`config.mk`:
```
export PLATFORM = asap7
export DESIGN_NAME = clk_gate_ctrl
export DESIGN_NICKNAME = d
export VERILOG_FILES = /design/src/rtl/clk_gate_ctrl.sv
export SDC_FILE = /design/constraint.sdc
export NUM_CORES = 1
export LEC_CHECK = 0
export BUFFER_PORTS_ARGS = -buffer_cell BUFx2_ASAP7_75t_R
export CAP_MARGIN = 20
export CELL_PAD_IN_SITES_DETAIL_PLACEMENT = 1
export CELL_PAD_IN_SITES_GLOBAL_PLACEMENT = 2
export CORE_UTILIZATION = 39
export CORNER = TC
export DETAILED_ROUTE_END_ITERATION = 10
export PLACE_DENSITY = 0.87
export SYNTH_ARGS = -nofsm -noshare
export SYNTH_HDL_FRONTEND = slang
export SYNTH_SLANG_ARGS = --single-unit
```
`constraint.sdc`:
```
# times in ps, capacitances in fF
create_clock -name clk_in -period 800 [get_ports clk_in]
set_input_delay 200 -clock clk_in [delete_from_list [all_inputs] [get_ports clk_in]]
set_output_delay 200 -clock clk_in [all_outputs]
set_load 3 [all_outputs]
```
`src/rtl/clk_gate_ctrl.sv`:
```
// Auto clock-gating controller: counts idle cycles, runs a qreq/qack quiesce handshake and gates local_en.
// All outputs registered (one-cycle response to sampled inputs); the unit stalls gating by holding busy/wake_req or withholding qack.
module clk_gate_ctrl #(
  parameter int IDLE_W   = 8,
  parameter int WAKE_DLY = 2
) (
  input  logic              clk_in,
  input  logic              rst,
  input  logic              cfg_gate_en,
  input  logic [IDLE_W-1:0] cfg_idle_thr,
  input  logic              busy,
  input  logic              wake_req,
  input  logic              qack,
  output logic              qreq,
  output logic              local_en,
  output logic              gated,
  output logic              wake_ack,
  output logic [15:0]       gate_cnt
);

  typedef enum logic [3:0] {
    ST_RUN   = 4'b0001,
    ST_QREQ  = 4'b0010,
    ST_GATED = 4'b0100,
    ST_WAKE  = 4'b1000
  } state_t;

  localparam logic [3:0] WAKE_LAST = 4'(WAKE_DLY - 1);

  state_t            state;
  logic [IDLE_W-1:0] idle_cnt;
  logic [3:0]        wake_cnt;

  logic idle_cyc;
  logic thr_hit;
  logic q_abort;
  logic wake_go;

  assign idle_cyc = cfg_gate_en & ~busy & ~wake_req;
  // Compare one bit wider so a saturated counter still reaches any threshold.
  assign thr_hit  = (cfg_idle_thr != '0) &&
                    (({1'b0, idle_cnt} + (IDLE_W+1)'(1)) >= {1'b0, cfg_idle_thr});
  assign q_abort  = busy | wake_req | ~cfg_gate_en;
  assign wake_go  = wake_req | ~cfg_gate_en;

  always_ff @(posedge clk_in) begin
    if (rst) begin
      state    <= ST_RUN;
      idle_cnt <= '0;
      wake_cnt <= '0;
      qreq     <= 1'b0;
      local_en <= 1'b1;
      gated    <= 1'b0;
      wake_ack <= 1'b0;
      gate_cnt <= 16'd0;
    end else begin
      wake_ack <= 1'b0;
      unique case (state)
        ST_RUN: begin
          if (idle_cyc && thr_hit) begin
            state    <= ST_QREQ;
            qreq     <= 1'b1;
            idle_cnt <= '0;
          end else if (idle_cyc) begin
            if (idle_cnt != '1) idle_cnt <= idle_cnt + IDLE_W'(1);
          end else begin
            idle_cnt <= '0;
          end
        end
        ST_QREQ: begin
          // Abort outranks a coincident qack: the unit saw new work.
          if (q_abort) begin
            state <= ST_RUN;
            qreq  <= 1'b0;
          end else if (qack) begin
            state    <= ST_GATED;
            local_en <= 1'b0;
            gated    <= 1'b1;
            if (gate_cnt != 16'hFFFF) gate_cnt <= gate_cnt + 16'd1;
          end
        end
        ST_GATED: begin
          if (wake_go) begin
            state    <= ST_WAKE;
            local_en <= 1'b1;
            gated    <= 1'b0;
            wake_cnt <= WAKE_LAST;
          end
        end
        ST_WAKE: begin
          if (wake_cnt == 4'd0) begin
            state    <= ST_RUN;
            qreq     <= 1'b0;
            wake_ack <= 1'b1;
          end else begin
            wake_cnt <= wake_cnt - 4'd1;
          end
        end
        default: begin
          state    <= ST_RUN;
          idle_cnt <= '0;
          qreq     <= 1'b0;
          local_en <= 1'b1;
          gated    <= 1'b0;
        end
      endcase
    end
  end

endmodule
```
## Word level (Yosys, flattened, before mapping)

Cells that the tools add are included.

- Add/subtract/negate cells: 4
- $lt $le $gt $ge: 1
- Equal/unequal tests: 15
- Muxes and demuxes: 26
- Bitwise gates (word level): 13
- Reductions and logical operators: 14

Operators by type and width:

| kind | count |
|---|---|
| 4-bit two-way mux | 7 |
| 8-bit two-way mux | 3 |
| 16-bit by 1-bit adder with 16-bit output, second input constant | 1 |
| 16-bit != test, second input constant | 1 |
| 4-bit one-hot mux with 4 select lines | 1 |
| 8-bit one-hot mux with 2 select lines | 1 |
| 4-bit AND reduction | 4 |
| 2-bit != test, second input constant | 7 |
| 1-bit two-way mux | 10 |
| 8-bit by 1-bit adder with 9-bit output, second input constant | 1 |
| 9-bit by 8-bit >= comparator with 1-bit output | 1 |
| 8-bit by 1-bit adder with 8-bit output, second input constant | 1 |
| 8-bit != test, second input constant | 1 |
| 1-bit NOT | 8 |
| 4-bit one-hot mux with 2 select lines | 1 |
| 8-bit nonzero test | 1 |
| 1-bit one-hot mux with 3 select lines | 2 |
| 4-bit by 1-bit equality test with 1-bit output, second input constant | 1 |
| 4-bit by 2-bit equality test with 1-bit output, second input constant | 1 |
| 4-bit by 3-bit equality test with 1-bit output, second input constant | 1 |
| 4-bit equality test, second input constant | 1 |
| 4-bit logical NOT | 1 |
| 4-bit != test, second input constant | 1 |
| 1-bit one-hot mux with 4 select lines | 1 |
| other kinds (10) | 15 |

- Register bits after elaboration: 36
- Input bits: 14
- Output and inout bits: 20

## Logic depth before layout (Yosys ltp)

Gate-level depths: netlist (run 1).

- Depth in word-level cells: 6
- Mapped depth: 10

## Worst setup path before layout (run 1)

Ideal clock, no wire load.

- Kind: input port to flip-flop
- Start: in cfg_idle_thr[5]
- End: reg idle_cnt[2]
- Library setup time: 20.5 ps
- Data arrival time: 450.1 ps
- Required time: 779.5 ps
- Path slack: 329.4 ps
- Cell stages on the path: 9
- Path buffers: 2
- Cell sequence: BUFx2 OR2x2 OR3x1 OA211x2 AND4x1 AO32x1 BUFx6f OAI21x1 AND4x2

- Longest elaborated chain between the ends: 5

RTL lines:

| element | line | source |
|---|---|---|
| from (decl) | 10 | `input logic [IDLE_W-1:0] cfg_idle_thr,` |
| 9-bit by 8-bit >= comparator with 1-bit output or 8-bit nonzero test (tied branches) | 42, 41 |  |
| 1-bit logical AND * | 41 | `assign thr_hit = (cfg_idle_thr != '0) &&` |
| 1-bit logical AND * | 60 | `if (idle_cyc && thr_hit) begin` |
| 4-bit != test (no line) or 8-bit two-way mux (tied branches) | n/a |  |
| 2-bit AND reduction (no line) or 8-bit one-hot mux with 2 select lines (tied branches) | n/a |  |
| to (signal assigned) | 65 | `if (idle_cnt != '1) idle_cnt <= idle_cnt + IDLE_W'(1);` |
| to (decl) | 31 | `logic [IDLE_W-1:0] idle_cnt;` |

Every way passes the cells marked *; elsewhere a longest branch is shown, timed or not.
A chain may end at the register's enable or synchronous reset.

## Final worst setup path (run 1)

- Start: in wake_req
- End: reg gate_cnt[12]

- Longest elaborated chain between the ends: 4

RTL lines:

| element | line | source |
|---|---|---|
| from (decl) | 12 | `input logic wake_req,` |
| 1-bit bitwise OR (2 in series) | 43 | `assign q_abort = busy \| wake_req \| ~cfg_gate_en;` |
| 1-bit NOT (no line) | n/a |  |
| 4-bit AND reduction (no line) | n/a |  |
| to (signal assigned) | 79 | `if (gate_cnt != 16'hFFFF) gate_cnt <= gate_cnt + 16'd1;` |
| to (decl) | 18 | `output logic [15:0] gate_cnt` |

Every way passes these cells.

==> metrics.md, run 1 <==
| Metric | Value |
|---|---|
| Max transition margin | 47.46% |
| Depth of the worst register-to-register path | 7 |
| Leading post-synthesis cells by cell area | DFFHQNx1_ASAP7_75t_R (34%), INVx1_ASAP7_75t_R (6.8%), XNOR2x2_ASAP7_75t_R (6.2%), AND3x1_ASAP7_75t_R (5.9%), OR3x1_ASAP7_75t_R (4.5%) |
| Pin count of the biggest net entering global routing | 26 |
| Sequence of cells on the critical path | BUFx2, INVx1, AND3x1, AND4x1, AND5x1, AND3x1, AND2x2, OA211x2 |
| Number of cells in the finished layout apart from fillers | between 300 and 400 |
| Fin Setup TNS | 0 ps |
| Detailed-router iteration count before antenna repair | 2 |
| Row Count | 32 |
| Violation count after the first detailed-route iteration | 50 |
| Maximum ir drop on the vdd rail | 0.001053 V |
| Cell mode on critical path | AND3x1_ASAP7_75t_R |
| Half-perimeter wire length of the detailed placement result | 458.7 um |
| Number of global-route vias before repair | 2222 |
| Wire length of the first global-routing pass | 990 um |
| Path type of the worst min-delay path | reg2reg |
| Final antenna-violating net count | 0 |
| Clk sink count | 36 |
| Arrival time at the worst endpoint | 478 ps |
| Commonest non-fill, non-tap cell in the layout | INVx1_ASAP7_75t_R |
| Count of unresolved DRC violations after routing | 0 |
| Vias after detailed routing | 2204 |
| Async S/R FF share, synth | 0% |
| Hold violation total from the final report | 0 |
| Family of cells with the greatest summed delay on the critical path | simple AND/OR/NAND/NOR gates |
| Total standard cell area after synthesis | 30.97 um2 |
| Critical path capture point type | register |
| Final period utilization | a little over half |
| Number of library cell types mapped by synthesis | 36 |
| Count of placed standard cells including taps | approximately 340 |
| I/O Pins | 34 |
| Ratio of routed vias to standard cells | 6.261 |
| Initial core utilization | 40.47% |
| Sequential share of the synthesized area | 33.90% |
| Detailed-route wire length per cell | roughly 1.7 um |
| Max-Cap Viols | 0 |
| Net count of the finished layout | just over 300 |
| Synthesis-to-finish area growth | 14.17% |
| Placeable core area | 76.52 um2 |
| Leading register cell type out of synthesis | DFFHQNx1_ASAP7_75t_R |
| Buffer levels on the longest clock path | 2 |
| Layout cell share with drive strength beyond 1 | 32.29% |
| RSZ-0062 raised after global routing | no |
| TritonCTS clock tree | built |
| CTS Buf Count | 5 |
| Largest fanout of any net on the critical path | 8 |
| Worst-Margin Slew | 168.1 ps |
| H-tree depth | 2 |
| Mapped Avg Cell Area | 0.1205 um2 |
| Most frequent cells in the layout | INVx1_ASAP7_75t_R (48), BUFx2_ASAP7_75t_R (38), DFFHQNx1_ASAP7_75t_R (36), AND3x1_ASAP7_75t_R (21), OR3x1_ASAP7_75t_R (16) |
| Die width | 10.91 um |
| Worst Hold Path Cells | 2 |
| Flops & latches, synth | 36 |
| Pins Over Slew Limit | 0 |
| Clock insertion delay at the later pin of the skew report | about 55 ps |
| Fmax | between 2000 and 2500 MHz |
| Number of buffers and inverters on the critical path | 2 |
| Critical path data required time | approximately 840 ps |
| Final-report setup violation count | 0 |
| Cell with the largest stage delay on the worst path | AND5x1_ASAP7_75t_R |
| Chip height | 10.91 um |
| Top cell type's share of synthesized area | about a third |
| Final Critical Period | approximately 440 ps |
| Hold_buf cts | 0 |
| Count of buffers from port buffering | 33 |
| Type of the setup path with the least slack | in2reg |
| Clock skew | about 5.5 ps |
| Library cell with the largest summed area after synthesis | DFFHQNx1_ASAP7_75t_R |
| Leakage power summed over all cells | 33.38 nW |
| Crit. path cell count | 8 |
| Total Wirelength | 585 um |
| Total power per unit cell area | 2895 nW/um2 |
| Count of yosys warnings during synthesis | 1 |
| Clock Root Buffer | BUFx2_ASAP7_75t_R |
| Worst-path clk slew | 38 ps |
| Maximum single-stage delay on the critical path | 65 ps |
| Tot GR Track Use | around 6.2% |
| Result of the run | finished clean |
| Startpoint types | input port |
| Overall die area | about 120 um2 |
| Resized cells post-CTS | 0 |
| Total congestion overflow after global routing | 0 |
| Worst hold slack | 59.38 ps |
| Post-CTS Setup Bufs | 0 |
| Number of antenna repair diodes | 0 |
| Nets in the synthesized netlist | between 200 and 300 |
| Count of mapped cells out of synthesis | 257 |
| Weighted congestion reported at the end of routability-driven placement | 0.5224 |
## cells in the mapped netlist, types with 8 or more instances
cell and number:
INVx1_ASAP7_75t_R 48, AND3x1_ASAP7_75t_R 21, AO21x1_ASAP7_75t_R 11, NOR2x1_ASAP7_75t_R 12, AND2x2_ASAP7_75t_R 8, OR2x2_ASAP7_75t_R 11
OR3x1_ASAP7_75t_R 16, OA21x2_ASAP7_75t_R 8, XNOR2x2_ASAP7_75t_R 12, DFFHQNx1_ASAP7_75t_R 36, NAND2x1_ASAP7_75t_R 14
## power by group
group	switching [mW]	leakage, nW	total, mW	internal [mW]
clock	0.0194	1.44	0.0438	0.0244
combinational	0.00327	24.1	0.00560	0.00230
sequential	0.000149	7.86	0.0530	0.0528
total	0.0228	33.4	0.102	0.0795
## final cells by class
type                            count  area (um2)
Clock buffer                        7       1.006
Fill cell                         534       41.16
Clock inverter                      1     0.07290
Tap cell                           64       1.866
Timing Repair Buffer               33       2.406
Inverter                           48       2.100
Sequential cell                    36       10.50
Multi-Input combinational cell    163       17.41
## kinds of logic (layout without fill, tap and decap cells)
family                     Yosys count  in the layout  synth area share (%)
DFF                                 36             36                 33.90
AOI/OAI and AO/OA                   45             45                 17.04
and+or+nand+nor                    104            104                 31.87
adders and majority gates            2              2                 1.083
xor gates and xnor gates            12             12                 6.215
buffers and inverters               58             89                 9.887
## tightest hold or removal path, delay by kind of cell (launching register included)
kind | cells | cell delay (ps)
DFF | 1 | 57
buffers and inverters | 1 | 6
and+or+nand+nor | 1 | 17
## flip-flops by register name (all words and copies together), names as in the netlist
signal / cells
gated: 1
gate_cnt: 16
qreq: 1
state: 4
wake_cnt: 4
local_en: 1
idle_cnt: 8
wake_ack: 1
## per-stage QoR
step	utilization (%)	cell area, um2	power (mW)	setup WS, ps
after global placement	44.80	34.28	0.06096	305.4
after global routing	46.21	35.36	0.1050	358.0
after CTS	46.21	35.36	0.1029	364.7
after floorplan	-	30.97	0.05914	329.4
after detailed placement	44.80	34.28	0.06100	301.4
final	46.21	35.36	0.1024	363.7
## routing by layer
layer	routed length, um	part of all wire, %	global-route usage, %
M3	269	46	11.50
M4	33	5.6	1.872
M7	0	0	0
M5	19	3.2	2.083
M2	262	45	14.91
M6	0	0	0
## final timing paths
| kind | from | to | slack, ps |
|---|---|---|---|
| worst max-delay path | wake_req | gate_cnt[12]$_SDFFE_PP0P_ | 364 |
| worst min-delay path | wake_cnt[3]$_SDFFE_PP0P_ | wake_cnt[3]$_SDFFE_PP0P_ | 59 |
| worst max register to register | idle_cnt[1]$_SDFFE_PP0P_ | idle_cnt[2]$_SDFFE_PP0P_ | 397 |
| worst min register to register | wake_cnt[3]$_SDFFE_PP0P_ | wake_cnt[3]$_SDFFE_PP0P_ | 59 |
Note: power is estimated with default switching activity, not from simulation.
==> run 2: changes to the inputs <==
--- a/config.mk
+++ b/config.mk
@@ -9,10 +9,10 @@
 export CAP_MARGIN = 20
 export CELL_PAD_IN_SITES_DETAIL_PLACEMENT = 1
 export CELL_PAD_IN_SITES_GLOBAL_PLACEMENT = 2
-export CORE_UTILIZATION = 39
+export CORE_UTILIZATION = 37
 export CORNER = TC
 export DETAILED_ROUTE_END_ITERATION = 10
-export PLACE_DENSITY = 0.87
+export PLACE_DENSITY = 0.84
 export SYNTH_ARGS = -nofsm -noshare
 export SYNTH_HDL_FRONTEND = slang
 export SYNTH_SLANG_ARGS = --single-unit
==> constraint.sdc (replaced) <==
# times in ps, capacitances in fF
create_clock -name clk_in -period 450 [get_ports clk_in]
set_input_delay 112.5 -clock clk_in [delete_from_list [all_inputs] [get_ports clk_in]]
set_output_delay 112.5 -clock clk_in [all_outputs]
set_load 3 [all_outputs]
==> metrics.md, run 2 (synthesis gave the netlist of run 1 again) <==
| Metric | Value |
|---|---|
| Filler cell count in the final layout | 554 (was 534) |
| Net switching power | 0.03699 mW (was 0.02281 mW) |
| I/O Pins | 34 (unchanged) |
| Crit. path cell count | 7 (was 8) |
| Layout cell share with drive strength beyond 1 | 32.53% (was 32.29%) |
| M4 WL | 29 um (was 33 um) |
| Number of antenna repair diodes | 0 (unchanged) |
| Final period utilization | between 80% and 90% |
| Total congestion overflow after global routing | 0 (unchanged) |
| Resized cells post-CTS | 0 (unchanged) |
| Sequence of cells on the critical path | OR5x1, OR4x1, OA21x2, AND4x1, AO32x1, OAI21x1, AND4x2 (was BUFx2, INVx1, AND3x1, AND4x1, AND5x1, AND3x1, AND2x2, OA211x2) |
| Clk sink count | 36 (unchanged) |
| H-tree depth | 2 (unchanged) |
| Internal Power | 0.1174 mW (was 0.07953 mW) |
| Maximum ir drop on the vdd rail | 0.0009611 V (was 0.001053 V) |
| Hold_buf cts | 0 (unchanged) |
| Arrival time at the worst endpoint | 434 ps (was 478 ps) |
| Flip-flop count of the largest register after layout | 16 (unchanged) |
| Fmax | 2555 MHz |
| Tot GR Track Use | 5.956% (was 6.222%) |
| Share of total power in combinational logic | 6.4% (was 5.5%) |
| Detailed-router iteration count before antenna repair | 3 (was 2) |
| Family of cells with the greatest summed delay on the critical path | simple AND/OR/NAND/NOR gates (unchanged) |
| Clock Root Buffer | BUFx2_ASAP7_75t_R (unchanged) |
| TritonCTS clock tree | built (unchanged) |
| Sequential group share of total power | 61.0% (was 51.7%) |
| Cell Area, Placed | 34.51 um2 (was 34.28 um2) |
| Finished layout cell area | 35.11 um2 (was 35.36 um2) |
| Worst Hold Path Cells | 2 (unchanged) |
| RSZ-0062 raised after global routing | no (unchanged) |
| Weighted congestion reported at the end of routability-driven placement | 0.5431 (was 0.5224) |
| Commonest non-fill, non-tap cell in the layout | INVx1_ASAP7_75t_R (unchanged) |
| Die width | 11.15 um (was 10.91 um) |
| Violation count after the first detailed-route iteration | 65 (was 50) |
| Depth of the worst register-to-register path | 7 (unchanged) |
| Overall die area | 124.3 um2 (was 119.0 um2) |
| Hold violation total from the final report | 0 (unchanged) |
| Leakage power summed over all cells | 32.96 nW (was 33.38 nW) |
| Maximum single-stage delay on the critical path | 85 ps (was 65 ps) |
| Wire length on M3 | 264 um (was 269 um) |
| Clock network power share | 32.6% (was 42.8%) |
| Net count of the finished layout | 304 (was 302) |
| Count of buffers from port buffering | 33 (unchanged) |
| Largest fanout of any net on the critical path | 9 (was 8) |
| Clock skew | 4.722 ps (was 5.500 ps) |
| Wire length of the first global-routing pass | 971 um (was 990 um) |
| Ratio of routed vias to standard cells | 6.192 (was 6.261) |
| Vias after detailed routing | 2198 (was 2204) |
| Result of the run | finished clean (unchanged) |
| Worst-case setup slack after placement | 46.36 ps (was 301.4 ps) |
| Post-CTS Setup Bufs | 0 (unchanged) |
| Chip height | 11.15 um (was 10.91 um) |
| Placeable core area | 80.83 um2 (was 76.52 um2) |
| Type of the setup path with the least slack | reg2reg (was in2reg) |
| Detailed-route wire length per cell | 1.620 um (was 1.662 um) |
| Number of global-route vias before repair | 2203 (was 2222) |
| Pins Over Slew Limit | 0 (unchanged) |
| Minimum setup slack in the final design | 58.68 ps (was 363.7 ps) |
| Area of the multi-input gates | 17.41 um2 (unchanged) |
| CTS Buf Count | 5 (unchanged) |
| Total Wirelength | 575 um (was 585 um) |
| Worst-path clk slew | 32 ps (was 38 ps) |
| Count of unresolved DRC violations after routing | 0 (unchanged) |
| Most frequent cells in the layout | INVx1_ASAP7_75t_R (48), BUFx2_ASAP7_75t_R (38), DFFHQNx1_ASAP7_75t_R (36), AND3x1_ASAP7_75t_R (21), OR3x1_ASAP7_75t_R (16) (unchanged) |
| Final Critical Period | 391.3 ps |
| Number of buffers and inverters on the critical path | 0 (was 2) |
| Path type of the worst min-delay path | reg2reg (unchanged) |
| Total power per unit cell area | 4399 nW/um2 (was 2895 nW/um2) |
| Sw frac | 23.95% (was 22.28%) |
| Count of placed standard cells including taps | 348 (was 344) |
| Worst-Margin Slew | 169.9 ps (was 168.1 ps) |
| Length of routed wiring on M2 | 255 um (was 262 um) |
| Fin Setup TNS | 0 ps (unchanged) |
| Highest routed metal layer | M5 (unchanged) |
| Initial core utilization | 38.31% (was 40.47%) |
| Startpoint types | register (was input port) |
| Final-report setup violation count | 0 (unchanged) |
| Register area | 10.50 um2 (unchanged) |
| Synthesis-to-finish area growth | 13.37% (was 14.17%) |
| Row Count | 33 (was 32) |
| Critical path data required time | 493 ps (was 842 ps) |
| Clock insertion delay at the later pin of the skew report | 53 ps (was 55 ps) |
| Cell with the largest stage delay on the worst path | DFFHQNx1_ASAP7_75t_R (was AND5x1_ASAP7_75t_R) |
| Pin count of the biggest net entering global routing | 26 (unchanged) |
| Half-perimeter wire length of the detailed placement result | 461.2 um (was 458.7 um) |
| Buffer levels on the longest clock path | 2 (unchanged) |
| Number of cells in the finished layout apart from fillers | 355 (was 352) |
| Final antenna-violating net count | 0 (unchanged) |
| Registers with the most flip-flops | gate_cnt: 16 flops, idle_cnt: 8 flops (unchanged) |
| Max transition margin | 46.90% (was 47.46%) |
| Top reg by flops | gate_cnt (unchanged) |
| Max-Cap Viols | 0 (unchanged) |
| Critical path capture point type | register (unchanged) |
| Worst hold slack | 59.82 ps (was 59.38 ps) |
## run 2: layout make-up
type / instances / area share (%)
multi-input combinational: 163 / 49.58
sequential: 36 / 29.90
timing repair buffer: 35 / 7.351
inverter: 48 / 5.980
tap: 66 / 5.482
clock buffer: 7 / 1.703
## run 2: worst paths after layout
kind,start,to,slack [ps]
setup reg to reg,idle_cnt[1]$_SDFFE_PP0P_,idle_cnt[2]$_SDFFE_PP0P_,59
setup / recovery,idle_cnt[1]$_SDFFE_PP0P_,idle_cnt[2]$_SDFFE_PP0P_,59
hold / removal,wake_cnt[3]$_SDFFE_PP0P_,wake_cnt[3]$_SDFFE_PP0P_,60
hold reg to reg,wake_cnt[3]$_SDFFE_PP0P_,wake_cnt[3]$_SDFFE_PP0P_,60
## run 2: metal layers
metal	vias to the layer above	track usage [%]
M7	-	0
M6	0	0
M5	0	2.103
M4	29	1.862
M3	76	11.57
M2	1172	13.46
M1	921	-
## run 2: tightest hold or removal path: cells and delay by family (launching register included)
kind / cells / cell delay (ps)
buffers and inverters: 1 / 7
DFF: 1 / 55
and+or+nand+nor: 1 / 17
## run 2: per-stage QoR
| step | total power [mW] | utilization (%) |
|---|---|---|
| floorplan | 0.1051 | - |
| detailed placement | 0.1084 | 42.69 |
| global route | 0.1586 | 43.43 |
| finish | 0.1545 | 43.43 |
| global placement | 0.1084 | 42.69 |
| CTS | 0.1558 | 43.43 |
## run 2: power by group through the flow
| stage | clock network, mW | registers (mW) | logic, mW |
|---|---|---|---|
| after floorplan | 0 | 0.0982 | 0.00687 |
| after global routing | 0.0538 | 0.0942 | 0.0106 |
| after detailed placement | 0 | 0.0985 | 0.00999 |
| after CTS | 0.0516 | 0.0942 | 0.0100 |
| after global placement | 0 | 0.0985 | 0.00998 |
| final | 0.0503 | 0.0942 | 0.00995 |
==> run 3: changes to the inputs <==
--- a/config.mk
+++ b/config.mk
@@ -12,7 +12,7 @@
 export CORE_UTILIZATION = 37
 export CORNER = TC
 export DETAILED_ROUTE_END_ITERATION = 10
-export PLACE_DENSITY = 0.84
+export PLACE_DENSITY_LB_ADDON = 0.1
 export SYNTH_ARGS = -nofsm -noshare
 export SYNTH_HDL_FRONTEND = slang
 export SYNTH_SLANG_ARGS = --single-unit
==> metrics.md, run 3 (synthesis gave the netlist of run 1 again) <==
| Metric | Value |
|---|---|
| Final period utilization | 87.52% (was 86.96%) |
| Worst-case setup slack after placement | 40.89 ps (was 46.36 ps) |
| TritonCTS clock tree | built (unchanged) |
| Startpoint of the worst-slack reg-to-reg timing path | idle_cnt[2]$_SDFFE_PP0P_ (was idle_cnt[1]$_SDFFE_PP0P_) |
| Number of antenna repair diodes | 0 (unchanged) |
| Synthesis-to-finish area growth | 14.59% (was 13.37%) |
| CTS Buf Count | 5 (unchanged) |
| Clk sink count | 36 (unchanged) |
| Type of the setup path with the least slack | reg2reg (unchanged) |
| Violation count after the first detailed-route iteration | 51 (was 65) |
| Critical path data required time | 492 ps (was 493 ps) |
| RSZ-0062 raised after global routing | no (unchanged) |
| Worst-Margin Slew | 172.4 ps (was 169.9 ps) |
| Flip-flop count of the largest register after layout | 16 (unchanged) |
| Pins Over Slew Limit | 0 (unchanged) |
| Largest fanout of any net on the critical path | 8 (was 9) |
| Most frequent cells in the layout | INVx1_ASAP7_75t_R (48), BUFx2_ASAP7_75t_R (39), DFFHQNx1_ASAP7_75t_R (36), AND3x1_ASAP7_75t_R (21), OR3x1_ASAP7_75t_R (16) (was INVx1_ASAP7_75t_R (48), BUFx2_ASAP7_75t_R (38), DFFHQNx1_ASAP7_75t_R (36), AND3x1_ASAP7_75t_R (21), OR3x1_ASAP7_75t_R (16)) |
| Resized cells post-CTS | 0 (unchanged) |
| Commonest non-fill, non-tap cell in the layout | INVx1_ASAP7_75t_R (unchanged) |
| Startpoint types | register (unchanged) |
| Maximum single-stage delay on the critical path | 84 ps (was 85 ps) |
| Tot GR Track Use | 6.214% (was 5.956%) |
| Die width | 11.15 um (unchanged) |
| Net count of the finished layout | 307 (was 304) |
| Row Count | 33 (unchanged) |
| Count of placed standard cells including taps | 351 (was 348) |
| Maximum ir drop on the vdd rail | 0.001360 V (was 0.0009611 V) |
| Path type of the worst min-delay path | reg2reg (unchanged) |
| Number of buffers and inverters on the critical path | 0 (unchanged) |
| Clock insertion delay at the later pin of the skew report | 54 ps (was 53 ps) |
| Number of global-route vias before repair | 2217 (was 2203) |
| Total power per unit cell area | 4516 nW/um2 (was 4399 nW/um2) |
| Startpoint of the worst setup timing path | idle_cnt[2]$_SDFFE_PP0P_ (was idle_cnt[1]$_SDFFE_PP0P_) |
| Pin count of the biggest net entering global routing | 26 (unchanged) |
| Top reg by flops | gate_cnt (unchanged) |
| Half-perimeter wire length of the detailed placement result | 474.9 um (was 461.2 um) |
| Detailed-route wire length per cell | 1.660 um (was 1.620 um) |
| Vias after detailed routing | 2238 (was 2198) |
| Filler cell count in the final layout | 566 (was 554) |
| Number of cells in the finished layout apart from fillers | 359 (was 355) |
| Detailed-router iteration count before antenna repair | 2 (was 3) |
| Count of unresolved DRC violations after routing | 0 (unchanged) |
| Cell with the largest stage delay on the worst path | DFFHQNx1_ASAP7_75t_R (unchanged) |
| Total congestion overflow after global routing | 0 (unchanged) |
| Final antenna-violating net count | 0 (unchanged) |
| Leakage power summed over all cells | 33.73 nW (was 32.96 nW) |
| Critical path capture point type | register (unchanged) |
| Ratio of routed vias to standard cells | 6.234 (was 6.192) |
| Max transition margin | 46.12% (was 46.90%) |
| Final-report setup violation count | 0 (unchanged) |
| Wire length of the first global-routing pass | 1011 um (was 971 um) |
| Worst hold slack | 58.52 ps (was 59.82 ps) |
| Clock Root Buffer | BUFx2_ASAP7_75t_R (unchanged) |
| Fmax | 2539 MHz (was 2555 MHz) |
| Overall die area | 124.3 um2 (unchanged) |
| Worst-path clk slew | 37 ps (was 32 ps) |
| Weighted congestion reported at the end of routability-driven placement | 0.5425 (was 0.5431) |
| Chip height | 11.15 um (unchanged) |
| Sequence of cells on the critical path | OR5x1, OR4x1, OA21x2, AND4x1, AO32x1, OAI21x1, AND4x2 (unchanged) |
| Hold_buf cts | 0 (unchanged) |
| Initial core utilization | 38.31% (unchanged) |
| Hold Crit Start | wake_cnt[3]$_SDFFE_PP0P_ (unchanged) |
| Layout cell share with drive strength beyond 1 | 33.45% (was 32.53%) |
| H-tree depth | 2 (unchanged) |
| Buffer levels on the longest clock path | 2 (unchanged) |
| Placeable core area | 80.83 um2 (unchanged) |
| Clock skew | 6.433 ps (was 4.722 ps) |
| Final Critical Period | 393.9 ps (was 391.3 ps) |
| Max-Cap Viols | 0 (unchanged) |
| Hold violation total from the final report | 0 (unchanged) |
| Fin Setup TNS | 0 ps (unchanged) |
| Family of cells with the greatest summed delay on the critical path | simple AND/OR/NAND/NOR gates (unchanged) |
| Post-CTS Setup Bufs | 0 (unchanged) |
| I/O Pins | 34 (unchanged) |
| Result of the run | finished clean (unchanged) |
| Registers with the most flip-flops | gate_cnt: 16 flops, idle_cnt: 8 flops (unchanged) |
| Arrival time at the worst endpoint | 436 ps (was 434 ps) |
| Total Wirelength | 596 um (was 575 um) |
| Count of buffers from port buffering | 33 (unchanged) |
| Minimum setup slack in the final design | 56.14 ps (was 58.68 ps) |
[run 3: cell count changes in the layout (fill, tap and decap cells not counted), sizes merged]
cell and delta:
BUF +3, INV +1
[run 3: metal layers]
metal / vias up / routed length (um) / global-route usage (%)
M5: 0 / 21 / 1.798
M4: 24 / 30 / 1.829
M2: 1216 / 273 / 14.61
M7: - / 0 / 0
M1: 928 / - / -
M6: 0 / 0 / 0
M3: 70 / 271 / 11.97
[run 3: path summary, 6_finish.rpt]
path,to,slack (ps),depth (start not counted)
worst min-delay path,wake_cnt[3]$_SDFFE_PP0P_,59,2
worst min register to register,wake_cnt[3]$_SDFFE_PP0P_,59,2
worst max-delay path,idle_cnt[4]$_SDFFE_PP0P_,56,7
worst max register to register,idle_cnt[4]$_SDFFE_PP0P_,56,7
[run 3: through the flow]
| step | power, mW | utilization [%] | cell area, um2 |
|---|---|---|---|
| floorplan | 0.1051 | - | 30.97 |
| global placement | 0.1087 | 43.02 | 34.77 |
| detailed placement | 0.1087 | 43.02 | 34.77 |
| CTS | 0.1615 | 43.90 | 35.49 |
| global route | 0.1639 | 43.90 | 35.49 |
| finish | 0.1603 | 43.90 | 35.49 |
[run 3: power breakdown]
group / total, mW / internal [mW] / leakage, nW / switching [mW]
Clock: 0.0559 / 0.0237 / 0.793 / 0.0322
Combinational: 0.0103 / 0.00418 / 25.1 / 0.00613
Sequential: 0.0940 / 0.0939 / 7.86 / 0.000116
Total: 0.160 / 0.122 / 33.7 / 0.0385
[run 3: area by class of cell]
class | count | area (um2) | share of cell area, %
Tap cell | 66 | 1.925 | 5.423
Sequential cell | 36 | 10.50 | 29.58
Inverter | 48 | 2.100 | 5.916
Clock buffer | 7 | 0.6415 | 1.808
Multi-Input combinational cell | 163 | 17.41 | 49.06
Timing Repair Buffer | 38 | 2.843 | 8.012
Clock inverter | 1 | 0.07290 | 0.2054
[run 3: worst reg2reg max path, stage delays in order (launching register included)]
cell and delay (ps):
DFFHQNx1_ASAP7_75t_R 84, OR5x1_ASAP7_75t_R 75, OR4x1_ASAP7_75t_R 54, OA21x2_ASAP7_75t_R 23, AND4x1_ASAP7_75t_R 16, AO32x1_ASAP7_75t_R 49, OAI21x1_ASAP7_75t_R 41, AND4x2_ASAP7_75t_R 43
